`src/rtl/dr_memreq_sched.sv`:
```
// dr_memreq_sched: merges demand misses and L2 prefetches onto one memory
// request channel. Demand has priority; a starvation counter forces a
// prefetch grant after PF_STARVE consecutive demand grants. A full prefetch
// queue overwrites its oldest entry instead of back-pressuring.
// Optional macro DR_PF_DEDUP_EN: discard prefetches whose line address is
// already pending in the prefetch queue or the output register.
module dr_memreq_sched #(
  parameter int                   REQ_DEPTH = 8,
  parameter int                   PF_DEPTH  = 8,
  parameter int                   PADDR_W   = 50,
  parameter int                   NID_W     = 5,
  parameter int                   DRID_W    = 6,
  parameter int                   CMD_W     = 3,
  parameter int                   PF_STARVE = 15,
  parameter logic [CMD_W-1:0]     PF_CMD    = 3'd1
) (
  input  logic               clk,
  input  logic               reset,
  input  logic               l2todr_req_valid,
  output logic               l2todr_req_retry,
  input  logic [DRID_W-1:0]  l2todr_req_drid,
  input  logic [CMD_W-1:0]   l2todr_req_cmd,
  input  logic [PADDR_W-1:0] l2todr_req_paddr,
  input  logic               l2todr_pfreq_valid,
  output logic               l2todr_pfreq_retry,
  input  logic [NID_W-1:0]   l2todr_pfreq_nid,
  input  logic [PADDR_W-1:0] l2todr_pfreq_paddr,
  output logic               drtomem_req_valid,
  input  logic               drtomem_req_retry,
  output logic [DRID_W-1:0]  drtomem_req_drid,
  output logic [CMD_W-1:0]   drtomem_req_cmd,
  output logic [PADDR_W-1:0] drtomem_req_paddr,
  output logic [NID_W-1:0]   drtomem_req_nid,
  output logic               drtomem_req_pf,
  output logic [15:0]        pf_drop_cnt
);

  localparam int RA_W  = $clog2(REQ_DEPTH);
  localparam int PA_W  = $clog2(PF_DEPTH);
  localparam int ST_W  = $clog2(PF_STARVE + 1);
  localparam int REQ_W = DRID_W + CMD_W + PADDR_W;
  localparam int PF_W  = NID_W + PADDR_W;
  localparam logic [RA_W:0] REQ_FULL = (RA_W + 1)'(REQ_DEPTH);
  localparam logic [PA_W:0] PF_FULL  = (PA_W + 1)'(PF_DEPTH);

  // Queue storage (no reset: contents are qualified by pointers/counts)
  logic [REQ_W-1:0] req_mem [REQ_DEPTH];
  logic [PF_W-1:0]  pf_mem  [PF_DEPTH];

  logic [RA_W-1:0] req_wr_ptr_reg, req_rd_ptr_reg;
  logic [RA_W:0]   req_count_reg;
  logic            req_retry_reg;
  logic [PA_W-1:0] pf_wr_ptr_reg, pf_rd_ptr_reg;
  logic [PA_W:0]   pf_count_reg;
  logic [ST_W-1:0] starve_cnt_reg;
  logic [15:0]     pf_drop_cnt_reg;

  logic               out_valid_reg;
  logic [DRID_W-1:0]  out_drid_reg;
  logic [CMD_W-1:0]   out_cmd_reg;
  logic [PADDR_W-1:0] out_paddr_reg;
  logic [NID_W-1:0]   out_nid_reg;
  logic               out_pf_reg;

  logic req_push, req_pop, req_empty;
  logic pf_push, pf_pop, pf_empty, pf_full, pf_overwrite, pf_drop_evt;
  logic dedup_hit;
  logic load_en, take_d, take_p;
  logic [RA_W:0] req_count_next;

  assign req_empty = (req_count_reg == '0);
  assign pf_empty  = (pf_count_reg == '0);
  assign pf_full   = (pf_count_reg == PF_FULL);

  // Output register refills when empty or when its entry leaves this cycle
  assign load_en = !out_valid_reg || !drtomem_req_retry;
  assign take_d  = !req_empty && (pf_empty || (starve_cnt_reg != ST_W'(PF_STARVE)));
  assign take_p  = !pf_empty && !take_d;
  assign req_pop = load_en && take_d;
  assign pf_pop  = load_en && take_p;

  assign req_push = l2todr_req_valid && !req_retry_reg;

`ifdef DR_PF_DEDUP_EN
  logic [PF_DEPTH-1:0] pf_hit_vec;
  for (genvar gi = 0; gi < PF_DEPTH; gi++) begin : g_dedup
    logic [PA_W-1:0] slot_off;
    // Slot is live if it lies within count entries of the head
    assign slot_off       = PA_W'(gi) - pf_rd_ptr_reg;
    assign pf_hit_vec[gi] = ({1'b0, slot_off} < pf_count_reg) &&
                            (pf_mem[gi][PADDR_W-1:6] == l2todr_pfreq_paddr[PADDR_W-1:6]);
  end
  assign dedup_hit = l2todr_pfreq_valid &&
                     ((|pf_hit_vec) ||
                      (out_valid_reg && out_pf_reg &&
                       (out_paddr_reg[PADDR_W-1:6] == l2todr_pfreq_paddr[PADDR_W-1:6])));
`else
  assign dedup_hit = 1'b0;
`endif

  assign pf_push      = l2todr_pfreq_valid && !dedup_hit;
  assign pf_overwrite = pf_push && pf_full && !pf_pop;
  assign pf_drop_evt  = pf_overwrite || dedup_hit;

  always_comb begin
    req_count_next = req_count_reg;
    if (req_push && !req_pop)      req_count_next = req_count_reg + 1'b1;
    else if (!req_push && req_pop) req_count_next = req_count_reg - 1'b1;
  end

  // Queue storage writes
  always_ff @(posedge clk) begin
    if (req_push) req_mem[req_wr_ptr_reg] <= {l2todr_req_drid, l2todr_req_cmd, l2todr_req_paddr};
    if (pf_push)  pf_mem[pf_wr_ptr_reg]   <= {l2todr_pfreq_nid, l2todr_pfreq_paddr};
  end

  // Demand queue pointers, count and registered full-retry
  always_ff @(posedge clk or negedge reset) begin
    if (!reset) begin
      req_wr_ptr_reg <= '0;
      req_rd_ptr_reg <= '0;
      req_count_reg  <= '0;
      req_retry_reg  <= 1'b0;
    end else begin
      if (req_push) req_wr_ptr_reg <= req_wr_ptr_reg + 1'b1;
      if (req_pop)  req_rd_ptr_reg <= req_rd_ptr_reg + 1'b1;
      req_count_reg <= req_count_next;
      req_retry_reg <= (req_count_next == REQ_FULL);
    end
  end

  // Prefetch queue: overwrite-oldest when full, drop counter saturates
  always_ff @(posedge clk or negedge reset) begin
    if (!reset) begin
      pf_wr_ptr_reg   <= '0;
      pf_rd_ptr_reg   <= '0;
      pf_count_reg    <= '0;
      pf_drop_cnt_reg <= '0;
    end else begin
      if (pf_push) pf_wr_ptr_reg <= pf_wr_ptr_reg + 1'b1;
      if (pf_pop || pf_overwrite) pf_rd_ptr_reg <= pf_rd_ptr_reg + 1'b1;
      if (pf_push && !pf_pop && !pf_full) pf_count_reg <= pf_count_reg + 1'b1;
      else if (!pf_push && pf_pop)        pf_count_reg <= pf_count_reg - 1'b1;
      if (pf_drop_evt && (pf_drop_cnt_reg != 16'hFFFF))
        pf_drop_cnt_reg <= pf_drop_cnt_reg + 16'd1;
    end
  end

  // Starvation counter: counts demand grants made while a prefetch waits
  always_ff @(posedge clk or negedge reset) begin
    if (!reset) begin
      starve_cnt_reg <= '0;
    end else if (pf_empty || pf_pop) begin
      starve_cnt_reg <= '0;
    end else if (req_pop) begin
      starve_cnt_reg <= starve_cnt_reg + 1'b1;
    end
  end

  // Output register: loads the arbitration winner from the queue head
  always_ff @(posedge clk or negedge reset) begin
    if (!reset) begin
      out_valid_reg <= 1'b0;
      out_drid_reg  <= '0;
      out_cmd_reg   <= '0;
      out_paddr_reg <= '0;
      out_nid_reg   <= '0;
      out_pf_reg    <= 1'b0;
    end else if (load_en) begin
      if (take_d) begin
        out_valid_reg <= 1'b1;
        {out_drid_reg, out_cmd_reg, out_paddr_reg} <= req_mem[req_rd_ptr_reg];
        out_nid_reg   <= '0;
        out_pf_reg    <= 1'b0;
      end else if (take_p) begin
        out_valid_reg <= 1'b1;
        out_drid_reg  <= '0;
        out_cmd_reg   <= PF_CMD;
        {out_nid_reg, out_paddr_reg} <= pf_mem[pf_rd_ptr_reg];
        out_pf_reg    <= 1'b1;
      end else begin
        out_valid_reg <= 1'b0;
      end
    end
  end

  assign l2todr_req_retry   = req_retry_reg;
  assign l2todr_pfreq_retry = 1'b0;
  assign drtomem_req_valid  = out_valid_reg;
  assign drtomem_req_drid   = out_drid_reg;
  assign drtomem_req_cmd    = out_cmd_reg;
  assign drtomem_req_paddr  = out_paddr_reg;
  assign drtomem_req_nid    = out_nid_reg;
  assign drtomem_req_pf     = out_pf_reg;
  assign pf_drop_cnt        = pf_drop_cnt_reg;

endmodule

```
`config.mk`:
```
export PLATFORM = asap7
export DESIGN_NAME = dr_memreq_sched
export DESIGN_NICKNAME = d
export VERILOG_FILES = /design/src/rtl/dr_memreq_sched.sv
export SDC_FILE = /design/constraint.sdc
export NUM_CORES = 1
export LEC_CHECK = 0
export BUFFER_PORTS_ARGS = -buffer_cell BUFx4_ASAP7_75t_R
export CAP_MARGIN = 10
export CELL_PAD_IN_SITES_DETAIL_PLACEMENT = 0
export CELL_PAD_IN_SITES_GLOBAL_PLACEMENT = 1
export CORE_MARGIN = 1
export CORE_UTILIZATION = 46
export CORNER = TC
export CTS_BUF_LIST = BUFx8_ASAP7_75t_R
export CTS_CLUSTER_SIZE = 20
export DETAILED_ROUTE_END_ITERATION = 8
export HOLD_SLACK_MARGIN = 5.0
export PLACE_DENSITY = 0.77
export SYNTH_ARGS = -nofsm -noshare
export SYNTH_HDL_FRONTEND = slang
export SYNTH_SLANG_ARGS = --single-unit
```
`constraint.sdc`:
```
# times in ps, capacitances in fF
create_clock -name clk -period 310 [get_ports clk]
set_input_delay 0 -clock clk [delete_from_list [all_inputs] [get_ports clk]]
set_output_delay 0 -clock clk [all_outputs]
set_load 2 [all_outputs]
```
==> summary.txt, run 1 <==
Run status
  • Status: finished with violations
  • Violated checks: setup timing

STA
  • Crit path time final: 326 ps
  • Final setup vio count: 13
  • Slew @ Worst Pin: 158 ps
  • Max frequency: 3070 MHz
  • Fin worst setup slack: -16.1 ps
  • Relative slew slack: 0.507
  • RSZ-0062 raised after global routing: yes
  • Pins Over Slew Limit: 0
  • Hold Fails Final Rpt: 0
  • Clock skew: 8.96 ps
  • Final period utilization: 1.05

Critical path
  • CP endpoint kind: flip-flop
  • CP Class: flip-flop to flip-flop
  • Critical Path Fanout Max: 79
  • Worst endpoint required time: 405 ps
  • Critical path arrival: 421 ps
  • Startpoint Class: flip-flop

Detailed routing
  • Vias after detailed routing: 47400
  • Drt first pass iters: 4
  • DR WL/cell: 2.37 microns
  • Final WL: 15300 microns
  • M2 Wirelength: 6270 microns
  • M4 wire len: 1540 microns
  • Detail Route Antenna Nets: 0
  • Drt drc: 0
  • Vias/cell: 7.37
  • WL M3: 7140 microns
  • Iter 0 DRT Violations: 1093

Layout
  • Share of cells above drive strength 1: 0.298
  • # fillers: 7549
  • Nets: 6096
  • Largest register FFs: 472
  • Antenna cells: 0
  • Final non-filler cell total: 6424
  • Largest register by flop count: req_mem
  • Area Overhead vs Synth: 17.7%

Floorplan
  • Chip Height: 39.8 microns
  • Core ar.: 1410 sq um
  • I/O pin count: 203
  • Die area: 1580 sq um
  • Die Wd: 39.8 microns
  • Rows: 139
  • Effective utilization at floorplan: 0.464

Synth
  • Compound-Gate Fraction of Synth Area: 0.215
  • Sequential fraction of the synthesis area: 0.467
  • Mapped Cells: 5045
  • Ys async rst share: 0.105
  • XOR/XNOR share of the synthesized area: 0.00796
  • Synthesized-area fraction occupied by and/or/nand/nor cells: 0.237
  • Synthesized area per cell: 0.130 sq um
  • Cell variety after synth: 36
  • Post-Synthesis Cell Area: 656 sq um
  • Yosys warnings: 1
  • Number of synthesized register bits: 1019
  • Largest family of logic cells by synthesized area: simple AND/OR/NAND/NOR gates
  • Most used DFF post-synth: DFFHQNx1
  • Adder-Cell Fraction of Synth Area: 0

Clocking
  • Max Root-Sink Buffers: 3
  • Sink Count: 1019
  • CTS tree: done
  • Root Driver: BUFx8
  • Reg clk slew, reported paths: 16 ps
  • H-tree depth: 3
  • Skew-Pair Late Insertion Delay: 105 ps
  • TritonCTS Buffers: 121

Global route
  • First-pass GRT wire length: 22900 microns
  • Vias in the first global route: 41800
  • Total Routing Usage GR: 0.113
  • Congestion Overflow GR: 0
  • Largest net degree at the start of global routing: 80

Placed design
  • Gpl congestion: 0.558
  • DP HPWL: 9310 microns
  • Placed insts: 5501
  • Number of buffers added on ports: 201
  • DP Worst Slack: 1.71 ps

Power
  • PD cells: 28300 nW/um^2
  • Worst ir drop on vdd: 10.8 mV
  • Pleak: 627 nW

Min path
  • Worst Hold Class: input pin to flip-flop

Job
  • Max_cap viols: 0
[cells in the final DEF (no fill, tap or decap), types with 5 or more instances in the layout]
cell         count
DFFASRHQNx1    107
NAND2x1        671
BUFx10          14
XNOR2x2         26
INVx3            6
BUFx24           9
NAND2x2          8
OR3x1          121
INVx1          464
AND2x2          14
BUFx8          148
AO21x1         880
BUFx3           97
TIEHIx1        107
AO32x1          46
OA21x2          74
BUFx2          678
NOR2x1         806
INVx2           16
OR5x1            5
BUFx6f          84
AND3x1          59
XNOR2x1          6
AND4x1          10
BUFx4          202
DFFHQNx1       912
OAI21x1          7
AO33x2          72
OA211x2        335
BUFx12f          7
OR4x1           58
[area by class of cell]
| cell class | count | area [sq um] | area share |
|---|---|---|---|
| Sequential cell | 1019 | 307 | 0.397 |
| Timing Repair inverter | 1 | 0.0729 | 0.0000944 |
| Clock buffer | 148 | 25.9 | 0.0335 |
| Tap cell | 348 | 10.1 | 0.0131 |
| Multi-Input combinational cell | 3219 | 303 | 0.393 |
| Inverter | 415 | 18.3 | 0.0237 |
| Tie cell | 108 | 4.72 | 0.00612 |
| Clock inverter | 74 | 3.70 | 0.00480 |
| Timing Repair Buffer | 1092 | 99.5 | 0.129 |
[report_power, final]
group / switching (mW) / total (mW) / internal (mW)
clock: 1.42 / 3.07 / 1.65
combinational: 4.50 / 9.75 / 5.25
sequential: 1.47 / 9.00 / 7.53
total: 7.39 / 21.8 / 14.4
[cell usage after synthesis, types with 11 or more instances]
| cell type | count | area [sq um] |
|---|---|---|
| OR4x1 | 58 | 5.92 |
| DFFHQNx1 | 912 | 266 |
| OA211x2 | 335 | 39.1 |
| OA21x2 | 74 | 7.55 |
| INVx1 | 414 | 18.1 |
| AO32x1 | 46 | 5.37 |
| AND4x1 | 11 | 1.12 |
| AO21x1 | 880 | 77.0 |
| NOR2x1 | 808 | 70.7 |
| AND3x1 | 59 | 5.16 |
| NAND2x1 | 678 | 59.3 |
| AO33x2 | 72 | 10.5 |
| AND2x2 | 17 | 1.49 |
| DFFASRHQNx1 | 107 | 40.6 |
| BUFx3 | 24 | 2.10 |
| OR3x1 | 124 | 10.8 |
| XNOR2x2 | 26 | 4.17 |
| BUFx2 | 363 | 26.5 |
[worst paths after layout]
| check | from | endpoint | slack, ps | depth (start not counted) |
|---|---|---|---|---|
| min reg2reg | pf_mem[2][51] | pf_mem[2][51] | 53 | 1 |
| max in group asynchronous | reset | drtomem_req_paddr[22] | 238 | 7 |
| min | l2todr_req_valid | req_wr_ptr_reg[2] | 18 | 6 |
| max reg2reg | req_rd_ptr_reg[1] | drtomem_req_paddr[18] | -16 | 5 |
| max | req_rd_ptr_reg[1] | drtomem_req_paddr[18] | -16 | 5 |
| min in group asynchronous | reset | drtomem_req_paddr[33] | 19 | 7 |
[per-layer routing]
metal  vias up  part of all wire  track usage
M1       18600                 -            -
M2       26100              0.41        0.284
M3        2378              0.47        0.222
M4         287              0.10       0.0255
M5           0             0.020       0.0190
M6           0                 0            0
M7           -                 0            0
[cell families (layout without fill, tap and decap cells)]
family                    Yosys count  count (layout)
DFF                              1019            1019
and+or+nand+nor                  1764            1764
xor gates and xnor gates           32              32
buffers and inverters             806            1730
AOI/OAI and AO/OA                1422            1423
other                               2             108
[through the flow]
stage / util / hold slack [ps] / cell area [sq um] / setup TNS [ps] / total power [mW]
global placement: 0.487 / 9.44 / 689 / 0 / 18.3
finish: 0.546 / 17.7 / 772 / -127 / 21.8
CTS: 0.543 / 6.02 / 768 / 0 / 21.7
floorplan: - / -21.2 / 661 / -7.91 / 16.8
detailed placement: 0.487 / 10.9 / 689 / 0 / 18.3
global route: 0.546 / 8.50 / 772 / -215 / 22.6
[critical path: stages, from the launching register on]
cell,delay (ps)
DFFASRHQNx1,65
BUFx10,38
OA211x2,81
OR3x1,31
AO32x1,33
AO21x1,22
[timing repair]
| item | 4_1_cts | 5_1_grt |
|---|---|---|
| endpoints found under the hold margin | 1069 | 0 |
| hold buffers | 678 | 0 |
| resized for setup | 1 | 46 |
| setup buffers | 0 | 20 |
| gates cloned | 0 | 4 |
| endpoints found under the setup margin | 2 | 45 |
| pin swaps | 0 | 12 |
Power figures use the tool's default switching activity.
==> run 2: changes to the inputs <==
--- a/config.mk
+++ b/config.mk
@@ -15,8 +15,8 @@
 export CTS_BUF_LIST = BUFx8_ASAP7_75t_R
 export CTS_CLUSTER_SIZE = 20
 export DETAILED_ROUTE_END_ITERATION = 8
-export HOLD_SLACK_MARGIN = 5.0
-export PLACE_DENSITY = 0.77
+export HOLD_SLACK_MARGIN = 10.0
+export PLACE_DENSITY_LB_ADDON = 0.12
 export SYNTH_ARGS = -nofsm -noshare
 export SYNTH_HDL_FRONTEND = slang
 export SYNTH_SLANG_ARGS = --single-unit
==> constraint.sdc (replaced) <==
# times in ps, capacitances in fF
create_clock -name clk -period 265 [get_ports clk]
set_input_delay 0 -clock clk [delete_from_list [all_inputs] [get_ports clk]]
set_output_delay 0 -clock clk [all_outputs]
set_load 2 [all_outputs]
==> run 2 against run 1 <==
  * The flow still finishes with violations (setup timing)
  * First-iteration DRC count grew 1.1%
  * Via count grew 3.8%
  * Critical path depth grew 2
  * Non-clock buffer count grew 235
  * Fmax shrank 1.7%
  * Combinational power grew 27%
  * Worst hold slack gained 6.0 ps
  * Critical path type unchanged
  * Largest power group unchanged
==> summary.txt, run 2 (synthesized netlist as in run 1, its figures left out) <==
Layout
  • Most common cell after layout, fill and taps aside: DFFHQNx1
  • Antenna cells: 0 (unchanged)
  • Area Overhead vs Synth: 24.2%
  • # fillers: 7560 (+0.15%)
  • Largest register by flop count: req_mem
  • Final non-filler cell total: 6672 (+3.9%)
  • Most frequent cells in the layout: 912 x DFFHQNx1, 880 x AO21x1, 773 x NOR2x1
  • Multi-input logic area: 308 sq um (+1.7%)
  • Design area: 815 sq um (+5.6%)
  • Share of cells above drive strength 1: 0.338 (+0.0407)
  • Reg area: 307 sq um (unchanged)
  • Nets: 6343 (+4.1%)
  • Final Util: 0.576 (+0.0305)
  • Largest register FFs: 472 (unchanged)

Power
  • Clock share of power: 0.142 (about the same)
  • Net Sw Frac: 0.338 (-0.000463)
  • Int Power: 17.7 mW (+23%)
  • Total power: 26.8 mW (+23%)
  • Pleak: 709 nW (+13%)
  • Sw power: 9.06 mW (+23%)
  • Register share of total power: 0.395 (-0.017)
  • Logic pwr share: 0.463 (+0.016)
  • Worst ir drop on vdd: 13.0 mV (+20%)
  • PD cells: 32900 nW/um^2 (+16%)

Floorplan
  • Rows: 139 (unchanged)
  • Die area: 1580 sq um (unchanged)
  • Core ar.: 1410 sq um (unchanged)
  • Effective utilization at floorplan: 0.464 (unchanged)
  • I/O pin count: 203 (unchanged)
  • Chip Height: 39.8 microns (unchanged)
  • Die Wd: 39.8 microns (unchanged)

STA
  • WHS: 23.7 ps (+5.96 ps)
  • Pins Over Slew Limit: 0 (unchanged)
  • Hold Fails Final Rpt: 0 (unchanged)
  • Crit path time final: 332 ps (+5.80 ps)
  • Fin worst setup slack: -66.9 ps (-50.8 ps)
  • Relative slew slack: 0.474 (-0.0322)
  • Final period utilization: 1.25 (+0.200)
  • Slew @ Worst Pin: 168 ps (+10.3 ps)
  • Final setup vio count: 213 (+200)
  • Max frequency: 3010 MHz (-1.7%)
  • Clock skew: 7.50 ps (-1.46 ps)
  • RSZ-0062 raised after global routing: yes
  • Setup TNS: -3543 ps (-3416 ps)

Run status
  • Violated checks: setup timing
  • Status: finished with violations

Detailed routing
  • M2 Wirelength: 7160 microns (+14%)
  • DR WL/cell: 2.54 microns (+7.1%)
  • WL M3: 8010 microns (+12%)
  • Iter 0 DRT Violations: 1105 (+1.1%)
  • Drt drc: 0 (unchanged)
  • Vias/cell: 7.37 (about the same)
  • M4 wire len: 1470 microns (-4.7%)
  • Vias after detailed routing: 49100 (+3.8%)
  • Detail Route Antenna Nets: 0 (unchanged)
  • Drt first pass iters: 4 (unchanged)
  • Final WL: 17000 microns (+11%)

Job
  • Max_cap viols: 0 (unchanged)

Placed design
  • Placed cell area: 704 sq um (+2.2%)
  • Number of buffers added on ports: 201 (unchanged)
  • DP Worst Slack: -54.2 ps (-55.9 ps)
  • Gpl congestion: 0.562 (+0.70%)
  • DP HPWL: 10200 microns (+10%)
  • Placed insts: 5650 (+2.7%)

Global route
  • Congestion Overflow GR: 0 (unchanged)
  • Vias in the first global route: 43000 (+2.8%)
  • First-pass GRT wire length: 24500 microns (+6.9%)
  • Largest net degree at the start of global routing: 75 (-6.3%)
  • Total Routing Usage GR: 0.122 (+0.00973)

Critical path
  • Startpoint Class: flip-flop
  • Max stage delay on crit path: 69 ps (-12 ps)
  • Slowest stage cell, crit path: DFFASRHQNx1
  • Kind of cell adding the most delay to the critical path: compound AO/OA/AOI/OAI gates
  • Worst endpoint required time: 348 ps (-57 ps)
  • Critical Path Fanout Max: 74 (-6.3%)
  • WP buf/inv: 2 (+1)
  • CP endpoint kind: flip-flop
  • Critical-path cell list: BUFx6f > BUFx24 > NAND2x1 > OA211x2 > OR3x1 > AO32x1 > AO21x1
  • CP Class: flip-flop to flip-flop
  • Critical path arrival: 415 ps (-6 ps)

Clocking
  • H-tree depth: 4 (+1)
  • Root Driver: BUFx8
  • TritonCTS Buffers: 132 (+9.1%)
  • Sink Count: 1019 (unchanged)
  • CTS tree: done
  • Reg clk slew, reported paths: 16 ps (about the same)
  • Skew-Pair Late Insertion Delay: 105 ps (about the same)
  • Max Root-Sink Buffers: 3 (unchanged)

Min path
  • Worst Hold Class: input pin to flip-flop
[run 2: path summary, 6_finish.rpt]
kind | startpoint | cells after the start | end | slack [ps]
min reg2reg | pf_mem[2][50] | 1 | pf_mem[2][50] | 53
max | req_rd_ptr_reg[0] | 7 | drtomem_req_paddr[49] | -67
max in group asynchronous | reset | 8 | drtomem_req_cmd[1] | 174
min | l2todr_pfreq_paddr[33] | 7 | pf_mem[4][33] | 24
max reg2reg | req_rd_ptr_reg[0] | 7 | drtomem_req_paddr[49] | -67
min in group asynchronous | reset | 8 | drtomem_req_valid | 32
[run 2: routing by layer]
layer | GRT usage | up-vias | share of wire
M1 | - | 19100 | -
M2 | 0.309 | 27300 | 0.42
M3 | 0.242 | 2458 | 0.47
M4 | 0.0276 | 318 | 0.087
M5 | 0.0199 | 0 | 0.019
M6 | 0 | 0 | 0
M7 | 0 | - | 0
[run 2: final cells by class]
type / count / area share
tie: 108 / 0.00580
clock inverter: 72 / 0.00428
multi-input combinational: 3219 / 0.378
sequential: 1019 / 0.376
timing repair buffer: 1327 / 0.166
tap: 348 / 0.0124
timing repair inverter: 2 / 0.000197
clock buffer: 162 / 0.0348
inverter: 415 / 0.0226
[run 2: worst min-delay path: stages]
cell,delay [ps]
BUFx2,15
BUFx2,17
BUFx2,17
BUFx4,24
BUFx2,19
BUFx2,25
AO21x1,24
[run 2: repair_timing]
item	4_1_cts	5_1_grt
gates resized for setup	163	167
endpoints found under the hold margin	1082	0
hold buffers	663	0
cloned	32	33
pin swaps	67	47
endpoints found under the setup margin	150	419
setup buffers	33	28
[run 2: power groups by stage]
stage / combinational [mW] / clock, mW / sequential (mW)
6_report: 12.4 / 3.80 / 10.6
2_1_floorplan: 9.11 / 0 / 10.5
3_3_place_gp: 11.2 / 0 / 10.7
5_1_grt: 13.0 / 3.99 / 10.7
3_5_place_dp: 11.2 / 0 / 10.7
4_1_cts: 12.0 / 3.82 / 10.5
==> run 3: changes to the inputs <==
--- a/config.mk
+++ b/config.mk
@@ -17,6 +17,7 @@
 export DETAILED_ROUTE_END_ITERATION = 8
 export HOLD_SLACK_MARGIN = 10.0
 export PLACE_DENSITY_LB_ADDON = 0.12
+export SKIP_CTS_REPAIR_TIMING = 1
 export SYNTH_ARGS = -nofsm -noshare
 export SYNTH_HDL_FRONTEND = slang
 export SYNTH_SLANG_ARGS = --single-unit
==> run 3 against run 2 <==
  * Core utilization down 0.45 points
  * Critical path type unchanged
  * Non-clock buffer count is 72 lower
  * The flow still finishes with violations (setup timing)
  * Worst hold slack lost 8.9 ps
  * Total power increased by 0.14%
  * First-iteration DRC count shrank 4.9%
  * Critical endpoint is now drtomem_req_paddr[21]
  * Count of clock-buffer cells in the layout unchanged
  * Register-to-register slack better by 21 ps
  * Routed wire length shrank 0.56%
  * Clock skew fell by 0.19 ps
==> summary.txt, run 3 (synthesized netlist as in run 1, its figures left out) <==
STA
  • Hold Fails Final Rpt: 0 (unchanged)
  • RSZ-0062 raised after global routing: yes
  • Pins Over Slew Limit: 0 (unchanged)
  • Setup TNS: -3818 ps (-275 ps)
  • Crit path time final: 311 ps (-20.9 ps)
  • Relative slew slack: 0.533 (+0.0590)
  • Clock skew: 7.31 ps (-0.187 ps)
  • Final period utilization: 1.17 (-0.0788)
  • Final setup vio count: 312 (+46%)
  • Fin worst setup slack: -46.0 ps (+20.9 ps)
  • Slew @ Worst Pin: 149 ps (-18.9 ps)
  • Max frequency: 3220 MHz (+6.7%)

Detailed routing
  • Final WL: 16900 microns (-0.56%)
  • Iter 0 DRT Violations: 1051 (-4.9%)
  • DR WL/cell: 2.56 microns (+0.52%)
  • Vias/cell: 7.42 (+0.68%)
  • Detail Route Antenna Nets: 0 (unchanged)
  • WL M3: 7950 microns (-0.86%)
  • M4 wire len: 1470 microns (+0.20%)
  • Drt drc: 0 (unchanged)
  • Drt first pass iters: 4 (unchanged)
  • Vias after detailed routing: 48900 (-0.40%)
  • M2 Wirelength: 7120 microns (-0.46%)

Floorplan
  • Rows: 139 (unchanged)
  • Die area: 1580 sq um (unchanged)
  • I/O pin count: 203 (unchanged)
  • Die Wd: 39.8 microns (unchanged)
  • Chip Height: 39.8 microns (unchanged)
  • Effective utilization at floorplan: 0.464 (unchanged)
  • Core ar.: 1410 sq um (unchanged)

Power
  • PD cells: 33200 nW/um^2 (+0.93%)
  • Pleak: 700 nW (-1.2%)
  • Total power: 26.8 mW (+0.14%)
  • Worst ir drop on vdd: 12.3 mV (-5.4%)

Clocking
  • CTS tree: done
  • TritonCTS Buffers: 132 (unchanged)
  • H-tree depth: 4 (unchanged)
  • Reg clk slew, reported paths: 16 ps (about the same)
  • Sink Count: 1019 (unchanged)
  • Skew-Pair Late Insertion Delay: 105 ps (about the same)
  • Max Root-Sink Buffers: 3 (unchanged)
  • Root Driver: BUFx8

Placed design
  • DP HPWL: 10200 microns (unchanged)
  • DP Worst Slack: -54.2 ps (unchanged)
  • Gpl congestion: 0.562 (unchanged)
  • Placed insts: 5650 (unchanged)
  • Number of buffers added on ports: 201 (unchanged)

Global route
  • Total Routing Usage GR: 0.114 (-0.00796)
  • Congestion Overflow GR: 0 (unchanged)
  • First-pass GRT wire length: 22800 microns (-7.0%)
  • Vias in the first global route: 39300 (-8.6%)
  • Largest net degree at the start of global routing: 75 (unchanged)

Job
  • Max_cap viols: 0 (unchanged)

Layout
  • Antenna cells: 0 (unchanged)
  • Share of cells above drive strength 1: 0.327 (-0.0115)
  • Largest register FFs: 472 (unchanged)
  • Final Util: 0.572 (-0.00452)
  • Largest register by flop count: req_mem
  • Area Overhead vs Synth: 23.3%
  • Most frequent cells in the layout: 912 x DFFHQNx1, 880 x AO21x1, 775 x NOR2x1
  • # fillers: 7552 (-0.11%)
  • Most common cell after layout, fill and taps aside: DFFHQNx1
  • Final non-filler cell total: 6600 (-1.1%)
  • Nets: 6271 (-1.1%)

Critical path
  • CP Class: flip-flop to flip-flop
  • Worst endpoint required time: 361 ps (+12 ps)
  • Startpoint Class: flip-flop
  • Critical Path Fanout Max: 40 (-46%)
  • WP buf/inv: 3 (+1)
  • CP endpoint kind: flip-flop
  • Critical path arrival: 407 ps (-9 ps)
  • Kind of cell adding the most delay to the critical path: compound AO/OA/AOI/OAI gates
  • CP most frequent cell: BUFx6f
  • Max stage delay on crit path: 67 ps (-2 ps)
  • Slowest stage cell, crit path: DFFASRHQNx1
  • Critical-path cell list: BUFx6f > BUFx6f > BUFx16f > NAND2x1 > OA211x2 > OR3x1 > AO32x1 > AO21x1

Run status
  • Violated checks: setup timing
  • Status: finished with violations

Min path
  • Worst Hold Class: input pin to asynchronous set/reset pin
## run 3: cell types whose count changed in the layout (fill, tap and decap cells not counted), moves of 6 or more
cell	previous run	this run
BUFx16f	8	14
NAND2x1	635	656
BUFx6f	150	163
BUFx12f	65	52
NAND2x2	44	23
BUFx2	668	593
BUFx4f	21	12
## run 3: per-layer routing
metal  vias to the layer above  global-route usage  share of wire
M1                       18900                   -              -
M2                       27200               0.290           0.42
M3                        2469               0.215           0.47
M4                         331              0.0324          0.087
M5                           2              0.0257          0.019
M6                           0                   0              0
M7                           -                   0              0
## run 3: final cells by class
cell class | instances | area [sq um] | area share
well taps | 348 | 10.1 | 0.0125
repair inverters | 1 | 0.0875 | 0.000108
inverters | 415 | 18.4 | 0.0227
repair buffers | 1255 | 130 | 0.161
flip-flops and latches | 1019 | 307 | 0.379
multi-input cells | 3220 | 307 | 0.380
clock buffers | 162 | 28.3 | 0.0350
tie cells | 108 | 4.72 | 0.00584
clock inverters | 72 | 3.48 | 0.00431
## run 3: worst paths after layout
check / startpoint / endpoint / slack (ps) / depth (start not counted)
setup / recovery: req_rd_ptr_reg[0] / drtomem_req_paddr[21] / -46 / 8
setup reg to reg: req_rd_ptr_reg[0] / drtomem_req_paddr[21] / -46 / 8
min in group clk: l2todr_pfreq_paddr[24] / pf_mem[0][24] / 20 / 7
max in group asynchronous: reset / drtomem_req_cmd[1] / 190 / 7
hold reg to reg: pf_mem[2][50] / pf_mem[2][50] / 53 / 1
hold / removal: reset / drtomem_req_valid / 15 / 7
## run 3: worst min-delay path: stages
cell and delay [ps]:
BUFx2 13, BUFx2 15, BUFx2 15, BUFx4 21, BUFx2 17, BUFx2 28
BUFx6f 33
## run 3: where the power goes
group	internal [mW]	switching (mW)	leakage (nW)	total, mW
Combinational	6.87	5.59	431	12.5
Clock	2.11	1.69	41.1	3.80
Sequential	8.81	1.76	228	10.6
Total	17.8	9.04	700	26.8
## run 3: stage by stage
stage / hold slack, ps / area, sq um
finish: 14.8 / 809
detailed placement: 13.6 / 704
floorplan: -21.2 / 663
global route: 9.88 / 809
CTS: -110 / 736
global placement: 13.7 / 704
